### src/rtl/mlp_seq_ctrl.sv
// ---------------------------------------------------------------------------
// mlp_seq_ctrl
//   Sequencer for a two-layer MLP inference datapath. For every image it walks
//   the layer-1 weight/input memories neuron by neuron (N_IN MACs per hidden
//   neuron), waits for the sigmoid unit, writes the hidden buffer, then walks
//   the layer-2 weights over the hidden buffer (N_HID MACs per output neuron)
//   and writes each output score. After N_IMG images it pulses done.
//
// Ports
//   clk, reset (async, active-low)
//   start, abort          : run control (start only honoured in IDLE)
//   busy, done            : run in progress / one-cycle completion pulse
//   w1_addr, in_addr      : layer-1 weight and input-pixel addresses
//   img_sel               : input SRAM bank (image) select
//   mac1_en/start/last    : layer-1 MAC enable and first/last-term strobes
//   sig_ready             : sigmoid result available (handshake into L1_WAIT)
//   hid_we, hid_waddr     : hidden-buffer write strobe and address
//   hid_raddr             : hidden-buffer read address for layer 2
//   w2_addr               : layer-2 weight address
//   mac2_en/start/last    : layer-2 MAC enable and first/last-term strobes
//   mac2_done             : layer-2 result available (handshake into L2_WAIT)
//   out_we, out_idx       : output-score write strobe and index
//
// Every output is a flop. Strobes are registered from the next-state decode so
// they line up with the state/counter registers and cannot glitch.
// ---------------------------------------------------------------------------
module mlp_seq_ctrl #(
  parameter int N_IN  = 784,
  parameter int N_HID = 200,
  parameter int N_OUT = 10,
  parameter int N_IMG = 10
) (
  input  logic        clk,
  input  logic        reset,
  input  logic        start,
  input  logic        abort,
  output logic        busy,
  output logic        done,
  output logic [17:0] w1_addr,
  output logic [9:0]  in_addr,
  output logic [3:0]  img_sel,
  output logic        mac1_en,
  output logic        mac1_start,
  output logic        mac1_last,
  input  logic        sig_ready,
  output logic        hid_we,
  output logic [7:0]  hid_waddr,
  output logic [7:0]  hid_raddr,
  output logic [11:0] w2_addr,
  output logic        mac2_en,
  output logic        mac2_start,
  output logic        mac2_last,
  input  logic        mac2_done,
  output logic        out_we,
  output logic [3:0]  out_idx
);

  typedef enum logic [2:0] {
    IDLE, L1_RUN, L1_WAIT, L2_RUN, L2_WAIT, NEXT_IMG, FIN
  } state_t;

  localparam logic [9:0] J_LAST   = 10'(N_IN - 1);
  localparam logic [7:0] HID_LAST = 8'(N_HID - 1);
  localparam logic [3:0] K_LAST   = 4'(N_OUT - 1);
  localparam logic [3:0] IMG_LAST = 4'(N_IMG - 1);

  state_t      state_q, state_d;
  logic [7:0]  i_q, i_d;          // hidden neuron being computed
  logic [9:0]  j_q, j_d;          // layer-1 input index
  logic [3:0]  k_q, k_d;          // output neuron being computed
  logic [7:0]  h_q, h_d;          // layer-2 hidden index
  logic [3:0]  img_q, img_d;
  logic [17:0] w1_q, w1_d;        // running i*N_IN+j
  logic [11:0] w2_q, w2_d;        // running k*N_HID+h
  logic [7:0]  hid_waddr_q, hid_waddr_d;
  logic [3:0]  out_idx_q, out_idx_d;
  logic        hid_we_q, hid_we_d;
  logic        out_we_q, out_we_d;
  logic        busy_q, busy_d;
  logic        done_q, done_d;
  logic        mac1_en_q, mac1_en_d, mac1_start_q, mac1_start_d, mac1_last_q, mac1_last_d;
  logic        mac2_en_q, mac2_en_d, mac2_start_q, mac2_start_d, mac2_last_q, mac2_last_d;

  always_comb begin
    state_d     = state_q;
    i_d         = i_q;
    j_d         = j_q;
    k_d         = k_q;
    h_d         = h_q;
    img_d       = img_q;
    w1_d        = w1_q;
    w2_d        = w2_q;
    hid_waddr_d = hid_waddr_q;
    out_idx_d   = out_idx_q;
    hid_we_d    = 1'b0;
    out_we_d    = 1'b0;

    unique case (state_q)
      IDLE: begin
        if (start) begin
          state_d = L1_RUN;
          i_d = '0; j_d = '0; k_d = '0; h_d = '0; img_d = '0;
          w1_d = '0; w2_d = '0;
        end
      end
      L1_RUN: begin
        // The address holds on the last term so it is stable through the wait.
        if (j_q == J_LAST) begin
          state_d = L1_WAIT;
        end else begin
          j_d  = j_q + 10'd1;
          w1_d = w1_q + 18'd1;
        end
      end
      L1_WAIT: begin
        if (sig_ready) begin
          hid_we_d    = 1'b1;
          hid_waddr_d = i_q;
          if (i_q != HID_LAST) begin
            state_d = L1_RUN;
            i_d     = i_q + 8'd1;
            j_d     = '0;
            w1_d    = w1_q + 18'd1;   // i*N_IN+N_IN-1 -> (i+1)*N_IN
          end else begin
            state_d = L2_RUN;
            k_d = '0; h_d = '0; w2_d = '0;
          end
        end
      end
      L2_RUN: begin
        if (h_q == HID_LAST) begin
          state_d = L2_WAIT;
        end else begin
          h_d  = h_q + 8'd1;
          w2_d = w2_q + 12'd1;
        end
      end
      L2_WAIT: begin
        if (mac2_done) begin
          out_we_d  = 1'b1;
          out_idx_d = k_q;
          if (k_q != K_LAST) begin
            state_d = L2_RUN;
            k_d     = k_q + 4'd1;
            h_d     = '0;
            w2_d    = w2_q + 12'd1;
          end else begin
            state_d = NEXT_IMG;
          end
        end
      end
      NEXT_IMG: begin
        if (img_q != IMG_LAST) begin
          state_d = L1_RUN;
          img_d   = img_q + 4'd1;
          i_d = '0; j_d = '0; w1_d = '0;
        end else begin
          state_d = FIN;
        end
      end
      FIN:     state_d = IDLE;
      default: state_d = IDLE;
    endcase

    // Abort overrides every handshake in the same cycle and drops the run.
    if (abort && (state_q != IDLE)) begin
      state_d  = IDLE;
      hid_we_d = 1'b0;
      out_we_d = 1'b0;
      i_d = '0; j_d = '0; k_d = '0; h_d = '0; img_d = '0;
      w1_d = '0; w2_d = '0;
    end

    busy_d       = (state_d != IDLE);
    done_d       = (state_d == FIN);
    mac1_en_d    = (state_d == L1_RUN);
    mac1_start_d = (state_d == L1_RUN) && (j_d == '0);
    mac1_last_d  = (state_d == L1_RUN) && (j_d == J_LAST);
    mac2_en_d    = (state_d == L2_RUN);
    mac2_start_d = (state_d == L2_RUN) && (h_d == '0);
    mac2_last_d  = (state_d == L2_RUN) && (h_d == HID_LAST);
  end

  always_ff @(posedge clk or negedge reset) begin
    if (!reset) begin
      state_q      <= IDLE;
      i_q          <= '0;
      j_q          <= '0;
      k_q          <= '0;
      h_q          <= '0;
      img_q        <= '0;
      w1_q         <= '0;
      w2_q         <= '0;
      hid_waddr_q  <= '0;
      out_idx_q    <= '0;
      hid_we_q     <= 1'b0;
      out_we_q     <= 1'b0;
      busy_q       <= 1'b0;
      done_q       <= 1'b0;
      mac1_en_q    <= 1'b0;
      mac1_start_q <= 1'b0;
      mac1_last_q  <= 1'b0;
      mac2_en_q    <= 1'b0;
      mac2_start_q <= 1'b0;
      mac2_last_q  <= 1'b0;
    end else begin
      state_q      <= state_d;
      i_q          <= i_d;
      j_q          <= j_d;
      k_q          <= k_d;
      h_q          <= h_d;
      img_q        <= img_d;
      w1_q         <= w1_d;
      w2_q         <= w2_d;
      hid_waddr_q  <= hid_waddr_d;
      out_idx_q    <= out_idx_d;
      hid_we_q     <= hid_we_d;
      out_we_q     <= out_we_d;
      busy_q       <= busy_d;
      done_q       <= done_d;
      mac1_en_q    <= mac1_en_d;
      mac1_start_q <= mac1_start_d;
      mac1_last_q  <= mac1_last_d;
      mac2_en_q    <= mac2_en_d;
      mac2_start_q <= mac2_start_d;
      mac2_last_q  <= mac2_last_d;
    end
  end

  assign busy       = busy_q;
  assign done       = done_q;
  assign w1_addr    = w1_q;
  assign in_addr    = j_q;
  assign img_sel    = img_q;
  assign mac1_en    = mac1_en_q;
  assign mac1_start = mac1_start_q;
  assign mac1_last  = mac1_last_q;
  assign hid_we     = hid_we_q;
  assign hid_waddr  = hid_waddr_q;
  assign hid_raddr  = h_q;
  assign w2_addr    = w2_q;
  assign mac2_en    = mac2_en_q;
  assign mac2_start = mac2_start_q;
  assign mac2_last  = mac2_last_q;
  assign out_we     = out_we_q;
  assign out_idx    = out_idx_q;

endmodule
### config.mk
export PLATFORM = ihp-sg13g2
export DESIGN_NAME = mlp_seq_ctrl
export DESIGN_NICKNAME = d
export VERILOG_FILES = /design/src/rtl/mlp_seq_ctrl.sv
export SDC_FILE = /design/constraint.sdc
export NUM_CORES = 1
export LEC_CHECK = 0
export ABC_AREA = 1
export ABC_CLOCK_PERIOD_IN_PS = 2000
export BUFFER_PORTS_ARGS = -buffer_cell sg13g2_buf_1
export CAP_MARGIN = 20
export CORE_ASPECT_RATIO = 1.5
export CORE_MARGIN = 30
export CORE_UTILIZATION = 50
export DETAILED_ROUTE_END_ITERATION = 6
export MAX_ROUTING_LAYER = Metal4
export PLACE_DENSITY = 0.73
export SETUP_SLACK_MARGIN = 0.02
export SLEW_MARGIN = 20
export SYNTH_ARGS = -nofsm -noshare
export SYNTH_HDL_FRONTEND = slang
export SYNTH_SLANG_ARGS = --single-unit
### constraint.sdc
create_clock -name clk -period 2 [get_ports clk]
set_input_delay 0.2 -clock clk [delete_from_list [all_inputs] [get_ports clk]]
set_output_delay 0.2 -clock clk [all_outputs]
set_load 0.005 [all_outputs]
### ihp-sg13g2_excerpts/config.mk
# Some lines of ihp-sg13g2/config.mk
# A value set with ?= is a default, which the design's own settings replace.
export DONT_USE_CELLS += \
sg13g2_lgcp_1 \
sg13g2_sighold \
sg13g2_slgcp_1 \
sg13g2_dfrbp_2
export IO_PLACER_V ?= Metal2
export IO_PLACER_H ?= Metal3
export MIN_ROUTING_LAYER    ?= Metal2
export MAX_ROUTING_LAYER    ?= Metal5
### ihp-sg13g2_excerpts/tech.lef
# Some lines of ihp-sg13g2/lef/sg13g2_tech.lef
LAYER Metal2
  TYPE ROUTING ;
  DIRECTION VERTICAL ;
  PITCH 0.48 ;
  WIDTH 0.20 ;
END Metal2
LAYER Metal3
  TYPE ROUTING ;
  DIRECTION HORIZONTAL ;
  PITCH 0.42 ;
  WIDTH 0.20 ;
END Metal3
LAYER Metal4
  TYPE ROUTING ;
  DIRECTION VERTICAL ;
  PITCH 0.48 ;
  WIDTH 0.20 ;
END Metal4
LAYER Metal5
  TYPE ROUTING ;
  DIRECTION HORIZONTAL ;
  PITCH 0.42 ;
  WIDTH 0.20 ;
END Metal5
# Some lines of ihp-sg13g2/lef/sg13g2_stdcell.lef
SITE CoreSite
  CLASS CORE ;
  SIZE 0.48 BY 3.78 ;
END CoreSite
### ihp-sg13g2_excerpts/setRC.tcl
# Some lines of ihp-sg13g2/setRC.tcl
# kohm/um and pF/um, for estimates until the routed wires are extracted.
set_layer_rc -layer Metal2 -resistance 2.53519E-03 -capacitance 1.69121E-04
set_layer_rc -layer Metal3 -resistance 1.54329E-03 -capacitance 1.82832E-04
set_layer_rc -layer Metal4 -resistance 6.31424E-04 -capacitance 1.66454E-04
set_layer_rc -layer Metal5 -resistance 6.84051E-04 -capacitance 8.57431E-05
set_wire_rc -signal -resistance 2.07259E-03 -capacitance 1.73072E-04
set_wire_rc -clock -resistance 2.48603E-03 -capacitance 1.44812E-04
### ihp-sg13g2_excerpts/cells.lib
/* Parts of the Liberty data used for synthesis and timing (excerpt, values as in the source).
   Cells: for some kinds of gate, the type with the most total area after synthesis (run 1). It also
   covers part of the worst setup path after layout (run 1). Delay tables are given for some arcs of
   that path, cut to the rows and columns near its slews and loads. Where several tables fit an
   arc's edges, the slowest sets its delay; tables that set no delay on this path are left out. The
   other tables are samples, cut to their first index points. Other cells, attributes and tables are
   omitted. */
/* ihp-sg13g2/lib/sg13g2_stdcell_typ_1p20V_25C.lib */
library (sg13g2_stdcell_typ_1p20V_25C) {
  delay_model : table_lookup;
  capacitive_load_unit (1,pf);
  leakage_power_unit : "1pW";
  time_unit : "1ns";
  voltage_unit : "1V";
  nom_temperature : 25;
  nom_voltage : 1.2;
  operating_conditions (sg13g2_stdcell_typ_1p20V_25C) {
    process : 1;
    temperature : 25;
    voltage : 1.2;
  }
  lu_table_template (TIMING_DELAY_7x7ds1) {
    variable_1 : input_net_transition;
    variable_2 : total_output_net_capacitance;
  }
  power_lut_template (passive_POWER_7x1ds1) {
    variable_1 : input_transition_time;
  }
  cell (sg13g2_a21oi_1) {
    area : 9.072;
    cell_leakage_power : 114.477;
    pin (Y) {
      direction : "output";
      function : "!((A1*A2)+B1)";
      max_capacitance : 0.3;
    }
    pin (A1) {
      direction : "input";
      capacitance : 0.00301392;
    }
    pin (A2) {
      direction : "input";
      capacitance : 0.00304949;
    }
    pin (B1) {
      direction : "input";
      capacitance : 0.00287829;
    }
  }
  cell (sg13g2_a21oi_2) {
    area : 14.5152;
    pin (Y) {
      direction : "output";
      function : "!((A1*A2)+B1)";
      max_capacitance : 0.6;
      timing () {
        related_pin : "B1";
        timing_sense : negative_unate;
        timing_type : combinational;
        when : "(A1 * !A2)";
        cell_rise (TIMING_DELAY_7x7ds1) {
          index_1 ("0.0186, 0.0966, 0.174");
          index_2 ("0.001, 0.0468");
          values ( \
            "0.0401992, 0.177198", \
            "0.0660543, 0.212434", \
            "0.0811689, 0.246335" \
          );
        }
      }
    }
    pin (A1) {
      direction : "input";
      capacitance : 0.00581304;
    }
    pin (A2) {
      direction : "input";
      capacitance : 0.00608028;
    }
    pin (B1) {
      direction : "input";
      capacitance : 0.00564011;
    }
  }
  cell (sg13g2_dfrbpq_1) {
    area : 48.9888;
    cell_leakage_power : 510.516;
    pin (Q) {
      direction : "output";
      function : "IQ";
      max_capacitance : 0.3;
      timing () {
        related_pin : "CLK";
        timing_sense : non_unate;
        timing_type : rising_edge;
        cell_rise (TIMING_DELAY_7x7ds1) {
          index_1 ("0.0186, 0.0966");
          index_2 ("0.0234, 0.039, 0.0648");
          values ( \
            "0.221556, 0.264872, 0.336742", \
            "0.259702, 0.303134, 0.374646" \
          );
        }
      }
    }
    pin (CLK) {
      direction : "input";
      capacitance : 0.00276968;
      internal_power () {
        rise_power (passive_POWER_7x1ds1) {
          index_1 ("0.0186, 0.0966, 0.174");
          values ( \
            "0.0110468, 0.0106605, 0.0106869" \
          );
        }
      }
    }
    pin (D) {
      direction : "input";
      capacitance : 0.00141962;
    }
    pin (RESET_B) {
      direction : "input";
      capacitance : 0.00508666;
    }
    ff (IQ,IQN) {
      clear : "RESET_B'";
      clocked_on : "CLK";
      next_state : "D";
    }
  }
  cell (sg13g2_inv_1) {
    area : 5.4432;
    pin (Y) {
      direction : "output";
      function : "!(A)";
      max_capacitance : 0.3;
      timing () {
        related_pin : "A";
        timing_sense : negative_unate;
        timing_type : combinational;
        cell_fall (TIMING_DELAY_7x7ds1) {
          index_1 ("0.0966, 0.174");
          index_2 ("0.001, 0.0234");
          values ( \
            "0.0396842, 0.11785", \
            "0.0504068, 0.151895" \
          );
        }
      }
    }
    pin (A) {
      direction : "input";
      capacitance : 0.00286745;
    }
  }
  cell (sg13g2_nand2_1) {
    area : 7.2576;
    cell_leakage_power : 81.2456;
    pin (Y) {
      direction : "output";
      function : "!(A*B)";
      max_capacitance : 0.3;
      timing () {
        related_pin : "A";
        timing_sense : negative_unate;
        timing_type : combinational;
        cell_fall (TIMING_DELAY_7x7ds1) {
          index_1 ("0.0186, 0.0966, 0.174, 0.3294");
          index_2 ("0.001, 0.0234");
          values ( \
            "0.0301493, 0.124142", \
            "0.0529312, 0.165599", \
            "0.0657727, 0.201198", \
            "0.083334, 0.257155" \
          );
        }
      }
    }
    pin (A) {
      direction : "input";
      capacitance : 0.00288593;
    }
    pin (B) {
      direction : "input";
      capacitance : 0.00297812;
    }
  }
  cell (sg13g2_nor2_1) {
    area : 7.2576;
    cell_leakage_power : 82.9235;
    pin (Y) {
      direction : "output";
      function : "!(A+B)";
      max_capacitance : 0.3;
    }
    pin (A) {
      direction : "input";
      capacitance : 0.00304068;
    }
    pin (B) {
      direction : "input";
      capacitance : 0.00291906;
    }
  }
  cell (sg13g2_nor2b_2) {
    area : 12.7008;
    pin (Y) {
      direction : "output";
      function : "!(A+!B_N)";
      max_capacitance : 0.6;
      timing () {
        related_pin : "A";
        timing_sense : negative_unate;
        timing_type : combinational;
        cell_rise (TIMING_DELAY_7x7ds1) {
          index_1 ("0.174, 0.3294, 0.6408");
          index_2 ("0.001, 0.0468");
          values ( \
            "0.0617032, 0.235822", \
            "0.0761514, 0.293664", \
            "0.0947806, 0.380969" \
          );
        }
      }
    }
    pin (A) {
      direction : "input";
      capacitance : 0.00567165;
    }
    pin (B_N) {
      direction : "input";
      capacitance : 0.00268047;
    }
  }
}
==> After elaboration in Yosys (flattened, before gate mapping) <==
Cells that the tools add are included.
{ "word_totals": {"reg_bits": 89, "output_inout_bits": 74, "elab_cells": 135} }
{ "op_classes": {"n_addsub": 7, "eq_ne": 24, "mux": 62, "n_reduce_logical": 22} }
{ "ops": {"columns": ["operator", "n"], "rows": [
  ["two-way mux 18 bit", 6],
  ["two-way mux 8 bit", 12],
  ["two-way mux 12 bit", 7],
  ["one-hot mux 18 bit (4 select lines)", 1],
  ["two-way mux 10 bit", 6],
  ["one-hot mux 12 bit (4 select lines)", 1],
  ["one-hot mux 10 bit (4 select lines)", 1],
  ["two-way mux 4 bit", 8],
  ["one-hot mux 8 bit (4 select lines)", 1],
  ["!= test 3 bit (second input constant)", 9],
  ["two-way mux 3 bit", 8],
  ["one-hot mux 8 bit (3 select lines)", 1],
  ["equality test 10 bit (second input constant)", 2],
  ["adder 18 x 1 -> 18 bit (second input constant)", 1],
  ["one-hot mux 3 bit (6 select lines)", 1],
  ["adder 8 x 1 -> 8 bit (second input constant)", 2],
  ["equality test 8 bit (second input constant)", 2],
  ["adder 12 x 1 -> 12 bit (second input constant)", 1],
  ["one-hot mux 4 bit (3 select lines)", 1],
  ["AND reduction 6 bit", 2],
  ["adder 10 x 1 -> 10 bit (second input constant)", 1],
  ["logical NOT 10 bit", 1],
  ["nonzero test 5 bit", 2],
  ["equality test 3 x 2 -> 1 bit (second input constant)", 3],
  ["17 further kinds", 35]
]} }

==> Depth between registers and ports, before layout <==
Gate-level depths: netlist (run 1).
{ "depth": {"depth_word": 7, "ltp_mapped": 15, "mapped_depth_nobuf": 15} }

==> Least setup slack after synthesis (run 1) <==
Ideal clock, no wire load.
{ "synth_path": {"path_kind": "reg-to-reg", "startpoint": "register j_q[0] (netlist: in_addr[0])", "endpoint": "register mac1_last_q (netlist: mac1_last)", "setup_ns": 0.121, "arrival_ns": 1.153, "required_time_ns": 1.879, "setup_slack_ns": 0.726, "path_stages_with_launch": 10, "n_path_buf": 0, "synth_period_minus_slack_ns": 1.274, "path_cell_list": "dfrbpq_1 nand2_2 nor3_2 nand3_1 nor2_2 nand3_1 nand3b_1 nand2_2 nand3_1 nor2b_2"} }
{ "synth_via": {"elab_chain_cells": 6} }
{ "synth_lines": {"columns": ["item", "line", "source"], "rows": [
  ["start, declared", "69", "logic [9:0] j_q, j_d;"],
  ["start signal, assigned", "209", "j_q <= j_d;"],
  ["adder 10 x 1 -> 10 bit (tied with other cells)", "111", "j_d = j_q + 10'd1;"],
  ["two-way mux 10 bit (tied with other cells)", "108", "if (j_q == J_LAST) begin"],
  ["one-hot mux 10 bit (4 select lines) or one-hot mux 3 bit (6 select lines) (tied branches)", "98", "unique case (state_q)"],
  ["two-way mux 10 bit or two-way mux 3 bit (tied branches)", "166", "if (abort && (state_q != IDLE)) begin"],
  ["equality test 10 bit or equality test 3 x 1 -> 1 bit (tied branches)", "178", "mac1_last_d = (state_d == L1_RUN) && (j_d == J_LAST);"],
  ["logical AND 1 bit (*)", "178", null],
  ["named net mac1_last_d", "81", "logic mac1_en_q, mac1_en_d, mac1_start_q, mac1_start_d, mac1_last_q, mac1_last_d;"],
  ["end signal, assigned", "223", "mac1_last_q <= mac1_last_d;"],
  ["end, declared", "81", null]
]} }
Mark *: on every way through the listed nets, which the timed path passes. The rest lies on a longest branch.
A chain may end at the register's enable or synchronous reset.

==> Worst setup path after layout (run 1) <==
{ "layout_path": {"startpoint": "register state_q[0]", "endpoint": "register w1_q[10] (netlist: w1_addr[10])"} }
{ "layout_via": {"elab_chain_cells": 4} }
{ "layout_lines": {"columns": ["item", "line", "source"], "rows": [
  ["start, declared", "67", "state_t state_q, state_d;"],
  ["start signal, assigned", "207", "state_q <= state_d;"],
  ["nonzero test 3 bit", "166", null],
  ["logical AND 1 bit", "166", null],
  ["!= test 3 bit (no line) or nonzero test 5 bit (tied branches)", null, null],
  ["AND reduction 6 bit (no line)", null, null],
  ["end signal, assigned", "213", "w1_q <= w1_d;"],
  ["end, declared", "73", "logic [17:0] w1_q, w1_d;"]
]} }
Parallel ways exist; a longest one is shown, timed or not.

==> Cells and area after synthesis (run 1), for the excerpt's cell types <==
{ "synth_cells_by_type": {"columns": ["lib_cell", "n", "total_area_um2"], "rows": [
  ["dfrbpq_1", 89, 4360.0],
  ["nand2_1", 98, 711.2],
  ["nor2_1", 79, 573.4],
  ["a21oi_1", 58, 526.2],
  ["inv_1", 92, 500.8],
  ["a21oi_2", 4, 58.1],
  ["nor2b_2", 3, 38.1],
  ["types not in the excerpt (25)", 194, 1954.1],
  ["all cells", 617, 8721.8]
]} }

==> Cell delays on the worst setup path of the routed design (run 1) <==
With extracted wires. A load is pins plus wire; the timer also models wire resistance, so a delay can differ from the table's value at that load.
{ "layout_path_start": {"path_kind": "reg-to-reg", "launch_clk_at_ns": 0.2927} }
{ "layout_arcs": {"columns": ["lib_cell", "arc", "edges", "wire_delay_in_ns", "input_transition_ns", "output_load_pF", "cell_delay_ns"], "rows": [
  ["dfrbpq_1", "CLK->Q", "rise->rise", 0.0000, 0.0287, 0.0263, 0.2345],
  ["inv_1", "A->Y", "rise->fall", 0.0003, 0.1127, 0.0067, 0.0630],
  ["nand2_2", "A->Y", "fall->rise", 0.0000, 0.0427, 0.0219, 0.0596],
  ["nor2_2", "B->Y", "rise->fall", 0.0002, 0.0579, 0.0361, 0.0835],
  ["nand2_2", "A->Y", "fall->rise", 0.0005, 0.0710, 0.0138, 0.0559],
  ["nand2_1", "A->Y", "rise->fall", 0.0001, 0.0475, 0.0100, 0.0791],
  ["nand2_1", "A->Y", "fall->rise", 0.0001, 0.0730, 0.0153, 0.0877],
  ["nand2_2", "A->Y", "rise->fall", 0.0001, 0.1020, 0.0104, 0.0748],
  ["a21oi_2", "B1->Y", "fall->rise", 0.0001, 0.0550, 0.0073, 0.0716],
  ["nand2b_1", "B->Y", "rise->fall", 0.0000, 0.0605, 0.0399, 0.2189],
  ["nor2b_2", "A->Y", "fall->rise", 0.0010, 0.2338, 0.0125, 0.1152],
  ["nand2_1", "A->Y", "rise->fall", 0.0001, 0.0974, 0.0074, 0.0854],
  ["inv_1", "A->Y", "fall->rise", 0.0001, 0.0645, 0.0076, 0.0548],
  ["nor2_1", "B->Y", "rise->fall", 0.0001, 0.0457, 0.0038, 0.0370],
  ["nor3_1", "C->Y", "fall->rise", 0.0000, 0.0371, 0.0027, 0.0764]
]} }
{ "layout_capture": {"arrival_ns": 1.6929, "required_time_ns": 2.1704, "setup_slack_ns": 0.4774} }

==> summary.md, run 1 <==
| Metric | Value |
|---|---|
| Post-CTS setup buffers | 0 |
| # setup viols final | 0 |
| Hold buffer count at CTS | 0 |
| Worst-Margin Slew | ~310 ps |
| WL Metal3 | 7.09 mm |
| Initial antenna violation count | 0 |
| 1st-pass router iterations | 4 |
| Worst path required time | about 2200 ps |
| Starting Density | 51.1% |
| Nets | 733 |
| Pleak | between 0.4 and 0.5 uW |
| Post-CTS resize count | 0 |
| Grt ovf | 0 |
| Drt initial violations | around 200 |
| Die W | between 150 and 200 um |
| Critical path startpoint category | register |
| Metal4 routed WL | approximately 700 um |
| Largest net degree at the start of global routing | 17 |
| Maximum root-to-sink buffer count | 2 |
| Number of CTS-inserted buffers | 17 |
| Seq/Total Area, Yosys | 50.0% |
| Final Util | 59.3% |
| Net Sw Power | approximately 1200 uW |
| DR WL/cell | 23.8 um |
| Clock power share | 33.1% |
| Area Overhead vs Synth | 16.1% |
| Reg clk slew, reported paths | 30 ps |
| HP Start | sig_ready |
| DRT antenna net count | 0 |
| Min cycle time layout | around 1500 ps |
| Post-route DRC violation count | 0 |
| Final GP Congestion | between 0.6 and 0.7 |
| Die Height | around 220 um |
| Wl on Metal2 | approximately 9.7 mm |
| Internal power | just over 4000 uW |
| Post-Route Skew | between 10 and 15 ps |
| Max-slew headroom | between 80% and 90% |
| VDD IR max | ~7.3 mV |
| Slew Limit Fails | 0 |
| Max-fanout violation count | 1 |
| First-pass GRT wire length | around 27 mm |
| CP arrival | 1690 ps |
| PortBufs | 79 |
| Number of global-route vias before repair | between 4k and 5k |
| TAP cells | 0 |
| Worst Setup End Kind | register |
| Seq pwr share | 50.1% |
| Total placed cells including tap cells | 708 |
| Root buffer cell | buf_8 |
| Pwr dens | about 520 nW/um^2 |
| Sw Ratio | 23.3% |
| CP Launch Point | state_q[0]$_DFF_PN0_ |
| Die area | approximately 37000 sq um |
| Antenna cell count | 0 |
| Syn_area_per_cell | roughly 14 sq um |
| F_max | between 600 and 700 MHz |
| Failing checks | fanout limit |
| Distinct cell type count after synthesis | 32 |
| TritonCTS clock tree | built |
| Hold Path Class | in -> reg |
| Final non-filler cell total | approximately 730 |
| RSZ-0062 raised after global routing | no |
| Setup Total Neg Slack | 0 ps |
| Mapped Cells | between 600 and 700 |
| Top fanout value on the critical path | 8 |
| Cell area after synthesis | between 8000 and 9000 sq um |
| Net count of the mapped netlist | 623 |
| Synthesis Warnings | 1 |
| FF-to-FF Start | state_q[0]$_DFF_PN0_ |
| FP Rows | 42 |
| Final hold vios | 0 |
| # IOs | 80 |
| Post-detailed-routing wire length | ~17 mm |
| Maxcap violations | 0 |
| Vias post-DR | 4292 |
| Comb power frac | 16.8% |
| GRT Util Overall | 8.97% |
| Final period utilization | between 70% and 80% |
| WHS | roughly 130 ps |
| Layout cell share with drive strength beyond 1 | 10.2% |
| Crit Path Class | reg -> reg |
| Core ar. | about 17000 sq um |
| Run status | finished with violations |
| Worst skew pair latency | around 310 ps |
| CTS sink count | a little under 90 |
| DP HPWL | ~14 mm |
| Seq cells post-synth | 89 |
| Vias per cell | just under 6 |
| H-Tree Depth | 4 |
==> state kept, by name, indices dropped and copies added, names as in the netlist, 3 cells and up <==
name	cells
state_q	3
w2_addr	12
out_idx	4
in_addr	10
hid_raddr	8
i_q	8
k_q	4
hid_waddr	8
w1_addr	18
img_sel	4
==> synthesized netlist by cell type <==
master | n | area (sq um)
nand2b_1 | 12 | 109
nor2_1 | 79 | 573
dfrbpq_1 | 89 | 4360
nor2b_2 | 3 | 38.1
a21oi_1 | 58 | 526
buf_1 | 3 | 21.8
xor2_1 | 1 | 14.5
nand4_1 | 4 | 43.5
nor4_1 | 2 | 21.8
nand2_1 | 98 | 711
xnor2_1 | 2 | 29.0
nor3_1 | 13 | 118
and3_1 | 1 | 12.7
inv_1 | 92 | 501
inv_2 | 6 | 43.5
inv_4 | 3 | 32.7
a21o_1 | 2 | 25.4
nor2_2 | 24 | 261
nand3_1 | 43 | 390
o21ai_1 | 34 | 308
a21oi_2 | 4 | 58.1
mux2_1 | 1 | 18.1
nand2b_2 | 1 | 14.5
nand3b_1 | 5 | 63.5
a22oi_1 | 1 | 10.8
nand2_2 | 12 | 131
buf_8 | 1 | 23.6
buf_2 | 3 | 27.2
nor2b_1 | 10 | 90.7
nor3_2 | 5 | 81.6
buf_4 | 3 | 43.5
and2_1 | 2 | 18.1
==> cell usage in the layout, fill, tap and decap left out, drive strengths merged, types with 4 or more instances in the layout <==
cell type / n
dfrbpq: 89
nand3: 43
nor3: 18
nand2b: 13
inv: 108
a21oi: 62
nor2b: 13
buf: 118
nor2: 103
nand4: 4
nand2: 110
nand3b: 5
o21ai: 34
==> per-layer routing <==
metal / vias up / track usage [%] / share of wire, %
Metal4: 0 / 0.231 / 4.0
Metal2: 1935 / 17.2 / 55
Metal3: 100 / 9.35 / 41
Metal5: - / - / 0
Metal1: 2257 / - / -
==> worst paths after layout <==
kind	end	slack, ps	cells after the start
worst max register to register	w1_addr[10]$_DFFE_PN0P_	480	14
max in group asynchronous	hid_waddr[4]$_DFFE_PN0P_	1150	4
min in group asynchronous	w2_addr[7]$_DFFE_PN0P_	440	2
worst max-delay path	w1_addr[10]$_DFFE_PN0P_	480	14
worst min-delay path	hid_we$_DFF_PN0_	130	3
worst min register to register	w1_addr[16]$_DFFE_PN0P_	300	2
==> area by class of cell <==
class,instances,area [sq um]
timing repair buffer,101,733
sequential,89,4360
inverter,101,577
clock buffer,17,749
multi-input combinational,417,3670
fill,912,6940
clock inverter,7,38.1
==> kinds of logic (layout without fill, tap and decap cells) <==
kind of cell	after synthesis	in the layout	synth area share [%]
DFF	89	89	50.0
muxes	1	1	0.208
xor gates and xnor gates	3	3	0.499
and+or+nand+nor	314	314	30.7
AOI/OAI and AO/OA	99	99	10.7
buffers and inverters	111	226	7.95
==> metrics by stage <==
stage	worst slack [ps]	cell area [sq um]	total power, uW
2_1_floorplan	726	8720	3310
3_3_place_gp	492	9340	3540
3_5_place_dp	459	9340	3570
4_1_cts	485	10100	5340
5_1_grt	317	10100	5540
6_report	477	10100	5290
==> power by group through the flow <==
stage                     Combinational [uW]  Clock, uW  Sequential (uW)
after floorplan                          648          0             2670
after global placement                   870          0             2670
after detailed placement                 895          0             2670
after CTS                                898       1790             2650
after global routing                    1010       1860             2660
final                                    887       1750             2650
==> worst max-delay path, stage by stage, from the launching register on <==
cell,delay [ps]
dfrbpq_1,230
inv_1,60
nand2_2,60
nor2_2,80
nand2_2,60
nand2_1,80
nand2_1,90
nand2_2,70
a21oi_2,70
nand2b_1,220
nor2b_2,120
nand2_1,90
inv_1,50
nor2_1,40
nor3_1,80
Power figures use the tool's default switching activity.
==> run 2: changes to the inputs <==
--- a/config.mk
+++ b/config.mk
@@ -5,8 +5,8 @@
 export SDC_FILE = /design/constraint.sdc
 export NUM_CORES = 1
 export LEC_CHECK = 0
-export ABC_AREA = 1
-export ABC_CLOCK_PERIOD_IN_PS = 2000
+export ABC_AREA = 0
+export ABC_CLOCK_PERIOD_IN_PS = 1500
 export BUFFER_PORTS_ARGS = -buffer_cell sg13g2_buf_1
 export CAP_MARGIN = 20
 export CORE_ASPECT_RATIO = 1.5
@@ -14,7 +14,7 @@
 export CORE_UTILIZATION = 50
 export DETAILED_ROUTE_END_ITERATION = 6
 export MAX_ROUTING_LAYER = Metal4
-export PLACE_DENSITY = 0.73
+export PLACE_DENSITY = 0.72
 export SETUP_SLACK_MARGIN = 0.02
 export SLEW_MARGIN = 20
 export SYNTH_ARGS = -nofsm -noshare
==> constraint.sdc (replaced) <==
create_clock -name clk -period 1.5 [get_ports clk]
set_input_delay 0.15 -clock clk [delete_from_list [all_inputs] [get_ports clk]]
set_output_delay 0.15 -clock clk [all_outputs]
set_load 0.005 [all_outputs]
==> run 2 against run 1 <==
  * The run still ends with fanout limit unresolved
  * Power rose by 28%
  * Clock skew is 5.9 ps lower
  * Global-route usage increased by 1.0 points
  * Count of clock-buffer cells in the layout did not move
  * Final cell count grew 13%
  * Wire length up 24%
  * Worst setup slack worse by 470 ps
  * Critical path type unchanged
==> summary.md, run 2 <==
| Metric | Value |
|---|---|
| Pwr dens | 570 nW/um^2 (+9.1%) |
| Hold Path Class | in -> reg |
| Post-Route Skew | 8.05 ps (-5.90 ps) |
| Synthesis Warnings | 1 (unchanged) |
| DP HPWL | 16.9 mm (+20%) |
| Fill cell count | 948 (+3.9%) |
| Slew Limit Fails | 0 (unchanged) |
| CP max stage delay | 230 ps (about the same) |
| Final period utilization | 99.8% (+24 points) |
| Max-fanout violation count | 1 (unchanged) |
| Failing checks | fanout limit |
| Max-slew headroom | 90.4% (+2.8 points) |
| Die area | 40000 sq um (+7.3%) |
| Register area | 4370 sq um (+0.21%) |
| Worst skew pair latency | 300 ps (about the same) |
| CTS sink count | 89 (unchanged) |
| Layout cell share with drive strength beyond 1 | 12.3% (+2.1 points) |
| Synth area leader | dfrbpq_1 |
| Multi-input gate area | 4700 sq um (+28%) |
| Core ar. | 18800 sq um (+9.9%) |
| Critical path startpoint category | register |
| Seq cells post-synth | 89 (unchanged) |
| Hold buffer count at CTS | 0 (unchanged) |
| Most frequent cells in the layout | 188 x buf_1, 84 x dfrbpq_1, 76 x o21ai_1, 47 x nor2_1, 42 x inv_1 |
| Final hold vios | 0 (unchanged) |
| DR WL/cell | 26.3 um (+10%) |
| Distinct cell type count after synthesis | 40 (+25%) |
| Worst flop-to-flop path endpoint | mac1_start$_DFF_PN0_ |
| GRT Util Overall | 9.99% (+1.0 points) |
| Top fanout value on the critical path | 6 (-2) |
| Final GP Congestion | 0.640 (-2.8%) |
| Crit Path Class | reg -> reg |
| # IOs | 80 (unchanged) |
| Mapped Cells | 626 (+1.5%) |
| Pleak | 0.504 uW (+2.5%) |
| Cell area after synthesis | 9660 sq um (+11%) |
| R2r setup slk | 3 ps (-470 ps) |
| Hold Path End | out_we$_DFF_PN0_ |
| Number of global-route vias before repair | 5062 (+20%) |
| Drt initial violations | 316 (+57%) |
| Root buffer cell | buf_8 |
| Antenna cell count | 0 (unchanged) |
| HP Start | mac2_done |
| Vias per cell | 6.40 (+9.1%) |
| Grt ovf | 0 (unchanged) |
| Post-detailed-routing wire length | 21.7 mm (+24%) |
| TAP cells | 0 (unchanged) |
| Min-Delay Path Depth | 3 (unchanged) |
| Nets | 827 (+13%) |
| Syn_area_per_cell | 15.4 sq um (+9.2%) |
| FF-to-FF Start | state_q[0]$_DFF_PN0_ |
| Top area cells in the synthesized netlist | dfrbpq_1 45%, o21ai_1 7.1%, a21oi_1 4.2% |
| Post-route DRC violation count | 0 (unchanged) |
| 1st-pass router iterations | 5 (+1) |
| F_max | 668 MHz (+1.7%) |
| Largest net degree at the start of global routing | 17 (unchanged) |
| Cells on worst reg2reg path | 11 (-3) |
| H-Tree Depth | 4 (unchanged) |
| Die W | 174 um (+3.4%) |
| Run status | finished with violations |
| Min cycle time layout | 1500 ps (-25.4 ps) |
| Vias post-DR | 5283 (+23%) |
| WHS | 135 ps (+4.25 ps) |
| Maxcap violations | 0 (unchanged) |
| Primary FF master, synth | dfrbpq_1 |
| CP bufs+invs | 4 (+2) |
| DRT antenna net count | 0 (unchanged) |
| Area Overhead vs Synth | 22.5% |
| RSZ-0062 raised after global routing | yes |
| # setup viols final | 0 (unchanged) |
| Most common cell after layout, fill and taps aside | buf_1 |
| TritonCTS clock tree | built |
| Slowest CP cell | dfrbpq_2 |
| Worst path required time | 1680 ps (-490 ps) |
| Cell mode on critical path | buf_2 |
| Starting Density | 51.5% (+0.41 points) |
| Crit path cell chain | buf_8 -> nand2b_2 -> nor2_1 -> o21ai_1 -> buf_2 -> buf_2 -> nand3_1 -> a221oi_1 -> buf_2 -> and4_1 -> and3_1 |
| Top cells by count, synth | 89 x dfrbpq_1, 76 x o21ai_1, 51 x nor2_1 |
| Number of CTS-inserted buffers | 17 (unchanged) |
| Maximum root-to-sink buffer count | 2 (unchanged) |
| CP arrival | 1670 ps (-20 ps) |
| First-pass GRT wire length | 33.2 mm (+22%) |
| Most frequent cell after synthesis | dfrbpq_1 |
| Net count of the mapped netlist | 632 (+1.4%) |
| Max FFs per register | 18 (unchanged) |
| Worst-Margin Slew | 240 ps (-70.4 ps) |
| Seq/Total Area, Yosys | 45.1% (-4.9 points) |
| FP Rows | 44 (+4.8%) |
| PortBufs | 79 (unchanged) |
| Worst Setup End Kind | register |
| Initial antenna violation count | 0 (unchanged) |
| CP delay by family, top | simple AND/OR/NAND/NOR gates |
| Die Height | 230 um (+3.8%) |
| Reg clk slew, reported paths | 30 ps (about the same) |
| VDD IR max | 8.25 mV (+13%) |
| Area share of the largest cell type after synthesis | 45.1% (-4.9 points) |
| Final Util | 63.1% (+3.8 points) |
run 2: cell count changes in the layout (fill, tap and decap cells not counted), sizes merged, moves of 9 or more:
cell    delta
and3       +9
nand4      +9
inv       -65
a21oi     -16
buf      +120
and2      +19
nor2      -51
nand2     -73
or2        +9
mux2      +18
nand2b    +21
and4      +11
o21ai     +42
run 2: layer usage:
layer / vias up / routed length, um / global-route usage (%)
Metal5: - / 0 / -
Metal3: 242 / 8550 / 10.1
Metal2: 2392 / 11700 / 19.6
Metal4: 0 / 1460 / 0.170
Metal1: 2649 / - / -
run 2: repair_timing:
action,in CTS,in global routing
resized for setup,7,40
pin swaps,5,35
setup endpoints to repair,7,43
hold endpoints to repair,0,0
setup buffers,8,28
run 2: layout make-up:
type                       instances  area share [%]
multi-input combinational        456            39.7
clock inverter                     7           0.322
clock buffer                      17            6.33
inverter                          36            1.70
timing repair buffer             221            15.0
sequential                        89            36.9
run 2: worst max-delay path by stage:
stage / from / end / slack (ps) / depth (start not counted)
6_report: state_q[0]$_DFF_PN0_ / mac1_start$_DFF_PN0_ / 3 / 11
3_5_place_dp: state_q[1]$_DFF_PN0_ / mac1_last$_DFF_PN0_ / -40 / 9
2_1_floorplan: i_q[5]$_DFFE_PN0P_ / w2_addr[11]$_DFFE_PN0P_ / 110 / 10
3_3_place_gp: state_q[1]$_DFF_PN0_ / mac1_last$_DFF_PN0_ / -9 / 9
4_1_cts: state_q[1]$_DFF_PN0_ / mac1_last$_DFF_PN0_ / 20 / 8
5_1_grt: i_q[4]$_DFFE_PN0P_ / w2_addr[7]$_DFFE_PN0P_ / -100 / 8
run 2: tightest hold or removal path, cell delays in order:
cell and delay (ps):
buf_1 100, nand3_1 80, nor2_1 60
run 2: logic make-up after synthesis:
logic type                after synthesis  synth area share [%]
and+or+nand+nor                       280                  27.6
AOI/OAI and AO/OA                     148                  14.9
DFF                                    89                  45.1
xor gates and xnor gates                9                  1.35
buffers and inverters                  81                  7.45
muxes                                  19                  3.59
run 2: power breakdown:
group          switching (uW)  internal (uW)  total (uW)
clock                     727           1610        2340
sequential               49.8           3350        3400
combinational             602            418        1020
total                    1380           5380        6760
run 2: stage by stage:
step	cells	instance area (sq um)	setup slack [ps]	TNS, ps	power [uW]
final	826	11800	2.87	0	6760
after global routing	826	11800	-97.9	-1200	7010
after CTS	801	11500	23.6	0	6730
after detailed placement	769	10600	-37.3	-37.3	4360
after global placement	769	10600	-8.71	-8.71	4340
after floorplan	626	9660	107	0	4040
==> run 3: changes to the inputs <==
--- a/config.mk
+++ b/config.mk
@@ -11,10 +11,10 @@
 export CAP_MARGIN = 20
 export CORE_ASPECT_RATIO = 1.5
 export CORE_MARGIN = 30
-export CORE_UTILIZATION = 50
+export CORE_UTILIZATION = 45
 export DETAILED_ROUTE_END_ITERATION = 6
 export MAX_ROUTING_LAYER = Metal4
-export PLACE_DENSITY = 0.72
+export PLACE_DENSITY = 0.66
 export SETUP_SLACK_MARGIN = 0.02
 export SLEW_MARGIN = 20
 export SYNTH_ARGS = -nofsm -noshare
==> run 3 against run 2 <==
  * The flow finishes with violations (fanout limit, setup timing)
  * Power increased by 1.7%
  * Global-route usage decreased by 0.46 points
  * Die area increased by 7.7%
  * Hold slack got worse by 23 ps
  * Sequential power about the same
  * Critical path type unchanged
==> summary.md, run 3 (same netlist as run 2, synthesis figures left out) <==
| Metric | Value |
|---|---|
| Run status | finished with violations |
| Failing checks | fanout limit, setup timing |
| Most common cell after layout, fill and taps aside | buf_1 |
| H-Tree Depth | 4 (unchanged) |
| Max-fanout violation count | 1 (unchanged) |
| DRT antenna net count | 0 (unchanged) |
| Min-Delay Path Depth | 3 (unchanged) |
| Final Util | 56.7% (-6.4 points) |
| # setup viols final | 3 (+3) |
| Nets | 840 (+1.6%) |
| CP bufs+invs | 2 (-2) |
| R2r setup slk | -40 ps (-40 ps) |
| Comb power frac | 16.3% (+1.2 points) |
| Worst skew pair latency | 300 ps (about the same) |
| Worst Setup End Kind | register |
| Setup Total Neg Slack | -85.1 ps (-85.1 ps) |
| F_max | 651 MHz (-2.5%) |
| Largest net degree at the start of global routing | 17 (unchanged) |
| Internal power | 5440 uW (+1.2%) |
| HP Start | mac2_done |
| Hold Path Class | in -> reg |
| Pwr dens | 573 nW/um^2 (+0.46%) |
| WL Metal3 | 8.92 mm (+4.3%) |
| Final hold vios | 0 (unchanged) |
| Final instance area | 12000 sq um (+1.2%) |
| Maximum root-to-sink buffer count | 2 (unchanged) |
| Core ar. | 21100 sq um (+13%) |
| Cells on worst reg2reg path | 9 (-2) |
| Area Overhead vs Synth | 24.1% |
| Reg clk slew, reported paths | 30 ps (about the same) |
| Max FFs per register | 18 (unchanged) |
| Maxcap violations | 0 (unchanged) |
| Grt ovf | 0 (unchanged) |
| Worst flop-to-flop path endpoint | w2_addr[7]$_DFFE_PN0P_ |
| FP Rows | 47 (+6.8%) |
| Min cycle time layout | 1540 ps (+38.7 ps) |
| TritonCTS clock tree | built |
| Die W | 180 um (+3.5%) |
| RSZ-0062 raised after global routing | yes |
| Fill cell count | 1182 (+25%) |
| Vias per cell | 6.40 (+0.11%) |
| Metal4 routed WL | 1.45 mm (-0.34%) |
| CP max stage delay | 250 ps (+20 ps) |
| DR WL/cell | 26.9 um (+2.4%) |
| VDD IR max | 9.32 mV (+13%) |
| Net Sw Power | 1430 uW (+3.6%) |
| Wl on Metal2 | 12.2 mm (+4.3%) |
| Worst-Margin Slew | 309 ps (+68.4 ps) |
| Seq pwr share | 49.4% (-0.9 points) |
| Register area | 4370 sq um (+0.12%) |
| Number of global-route vias before repair | 5054 (-0.16%) |
| Placed inst area | 10600 sq um (about the same) |
| 1st-pass router iterations | 4 (-1) |
| WHS | 112 ps (-23.2 ps) |
| Die Height | 239 um (+4.0%) |
| Initial antenna violation count | 0 (unchanged) |
| Final non-filler cell total | 839 (+1.6%) |
| Layout cell share with drive strength beyond 1 | 11.7% (-0.67 points) |
| Final period utilization | 102% (+2.6 points) |
| Multi-input gate area | 4720 sq um (+0.46%) |
| Hold Path End | out_we$_DFF_PN0_ |
| Hold buffer count at CTS | 0 (unchanged) |
| Worst path required time | 1680 ps (about the same) |
| CTS sink count | 89 (unchanged) |
| CP delay by family, top | compound AO/OA/AOI/OAI gates |
| TAP cells | 0 (unchanged) |
| GRT Util Overall | 9.54% (-0.46 points) |
| First-pass GRT wire length | 34.3 mm (+3.3%) |
| Crit path cell chain | nand2b_2 -> or4_1 -> o21ai_1 -> o21ai_1 -> a221oi_1 -> buf_8 -> buf_8 -> and2_1 -> mux2_1 |
| FF-to-FF Start | i_q[3]$_DFFE_PN0P_ |
| Post-detailed-routing wire length | 22.6 mm (+4.0%) |
| Crit Path Class | reg -> reg |
| Most frequent cells in the layout | 209 x buf_1, 81 x dfrbpq_1, 76 x o21ai_1, 48 x nor2_1, 41 x inv_1 |
| Number of CTS-inserted buffers | 17 (unchanged) |
| Die area | 43000 sq um (+7.7%) |
| Top fanout value on the critical path | 7 (+1) |
| # IOs | 80 (unchanged) |
| Clock power share | 34.2% (-0.4 points) |
| PortBufs | 79 (unchanged) |
| DP HPWL | 17.5 mm (+3.3%) |
| Slowest CP cell | a221oi_1 |
| Sw Ratio | 20.8% (+0.38 points) |
| Total placed cells including tap cells | 771 (+0.26%) |
| Slew Limit Fails | 0 (unchanged) |
| Critical path startpoint category | register |
| Final worst slack | -35.9 ps (-38.7 ps) |
| Vias post-DR | 5372 (+1.7%) |
| CP arrival | 1720 ps (+50 ps) |
| Pleak | 0.637 uW (+26%) |
| Final GP Congestion | 0.658 (+2.9%) |
| Drt initial violations | 323 (+2.2%) |
| Starting Density | 45.7% (-5.8 points) |
| Max-slew headroom | 87.7% (-2.7 points) |
| Post-Route Skew | 7.24 ps (-0.814 ps) |
| Root buffer cell | buf_8 |
| Post-route DRC violation count | 0 (unchanged) |
| Antenna cell count | 0 (unchanged) |
-- run 3: layout make-up --
class | instances | area share, %
multi-input combinational | 456 | 39.4
sequential | 89 | 36.5
timing repair buffer | 234 | 15.8
clock buffer | 17 | 6.25
inverter | 36 | 1.69
clock inverter | 7 | 0.318
-- run 3: what timing repair did --
action | 4_1_cts | 5_1_grt
setup buffers | 15 | 31
cloned | 0 | 0
pin swaps | 12 | 46
gates resized for setup | 15 | 37
setup endpoints to repair | 23 | 45
-- run 3: tightest hold or removal path, stage by stage --
cell and delay [ps]:
buf_1 100, nand3_1 80, nor2_1 50
-- run 3: metrics by stage --
step | power (uW) | worst slack, ps
global route | 7110 | -103
detailed placement | 4350 | -67.3
finish | 6870 | -35.9
CTS | 6770 | -27.3
global placement | 4340 | -67.2
floorplan | 4040 | 107
-- run 3: per-layer routing --
metal	up-vias	GRT usage (%)	part of all wire, %
Metal4	0	0.398	6.4
Metal2	2476	18.6	54
Metal3	218	9.56	40
Metal5	-	-	0
Metal1	2678	-	-
-- run 3: worst max path at each step --
stage / slack, ps / cells past startpoint / to / from
2_1_floorplan: 110 / 10 / w2_addr[11]$_DFFE_PN0P_ / i_q[5]$_DFFE_PN0P_
3_3_place_gp: -70 / 9 / w2_addr[10]$_DFFE_PN0P_ / abort
3_5_place_dp: -70 / 9 / w2_addr[5]$_DFFE_PN0P_ / state_q[0]$_DFF_PN0_
4_1_cts: -30 / 9 / w2_addr[10]$_DFFE_PN0P_ / i_q[4]$_DFFE_PN0P_
5_1_grt: -100 / 9 / w2_addr[7]$_DFFE_PN0P_ / i_q[3]$_DFFE_PN0P_
6_report: -40 / 9 / w2_addr[7]$_DFFE_PN0P_ / i_q[3]$_DFFE_PN0P_
-- run 3: power groups by stage --
stage                     combinational [uW]  clock (uW)  sequential (uW)
after CTS                                983        2400             3390
after detailed placement                 929           0             3420
after floorplan                          627           0             3410
final                                   1120        2350             3400
after global routing                    1230        2470             3410
after global placement                   918           0             3420
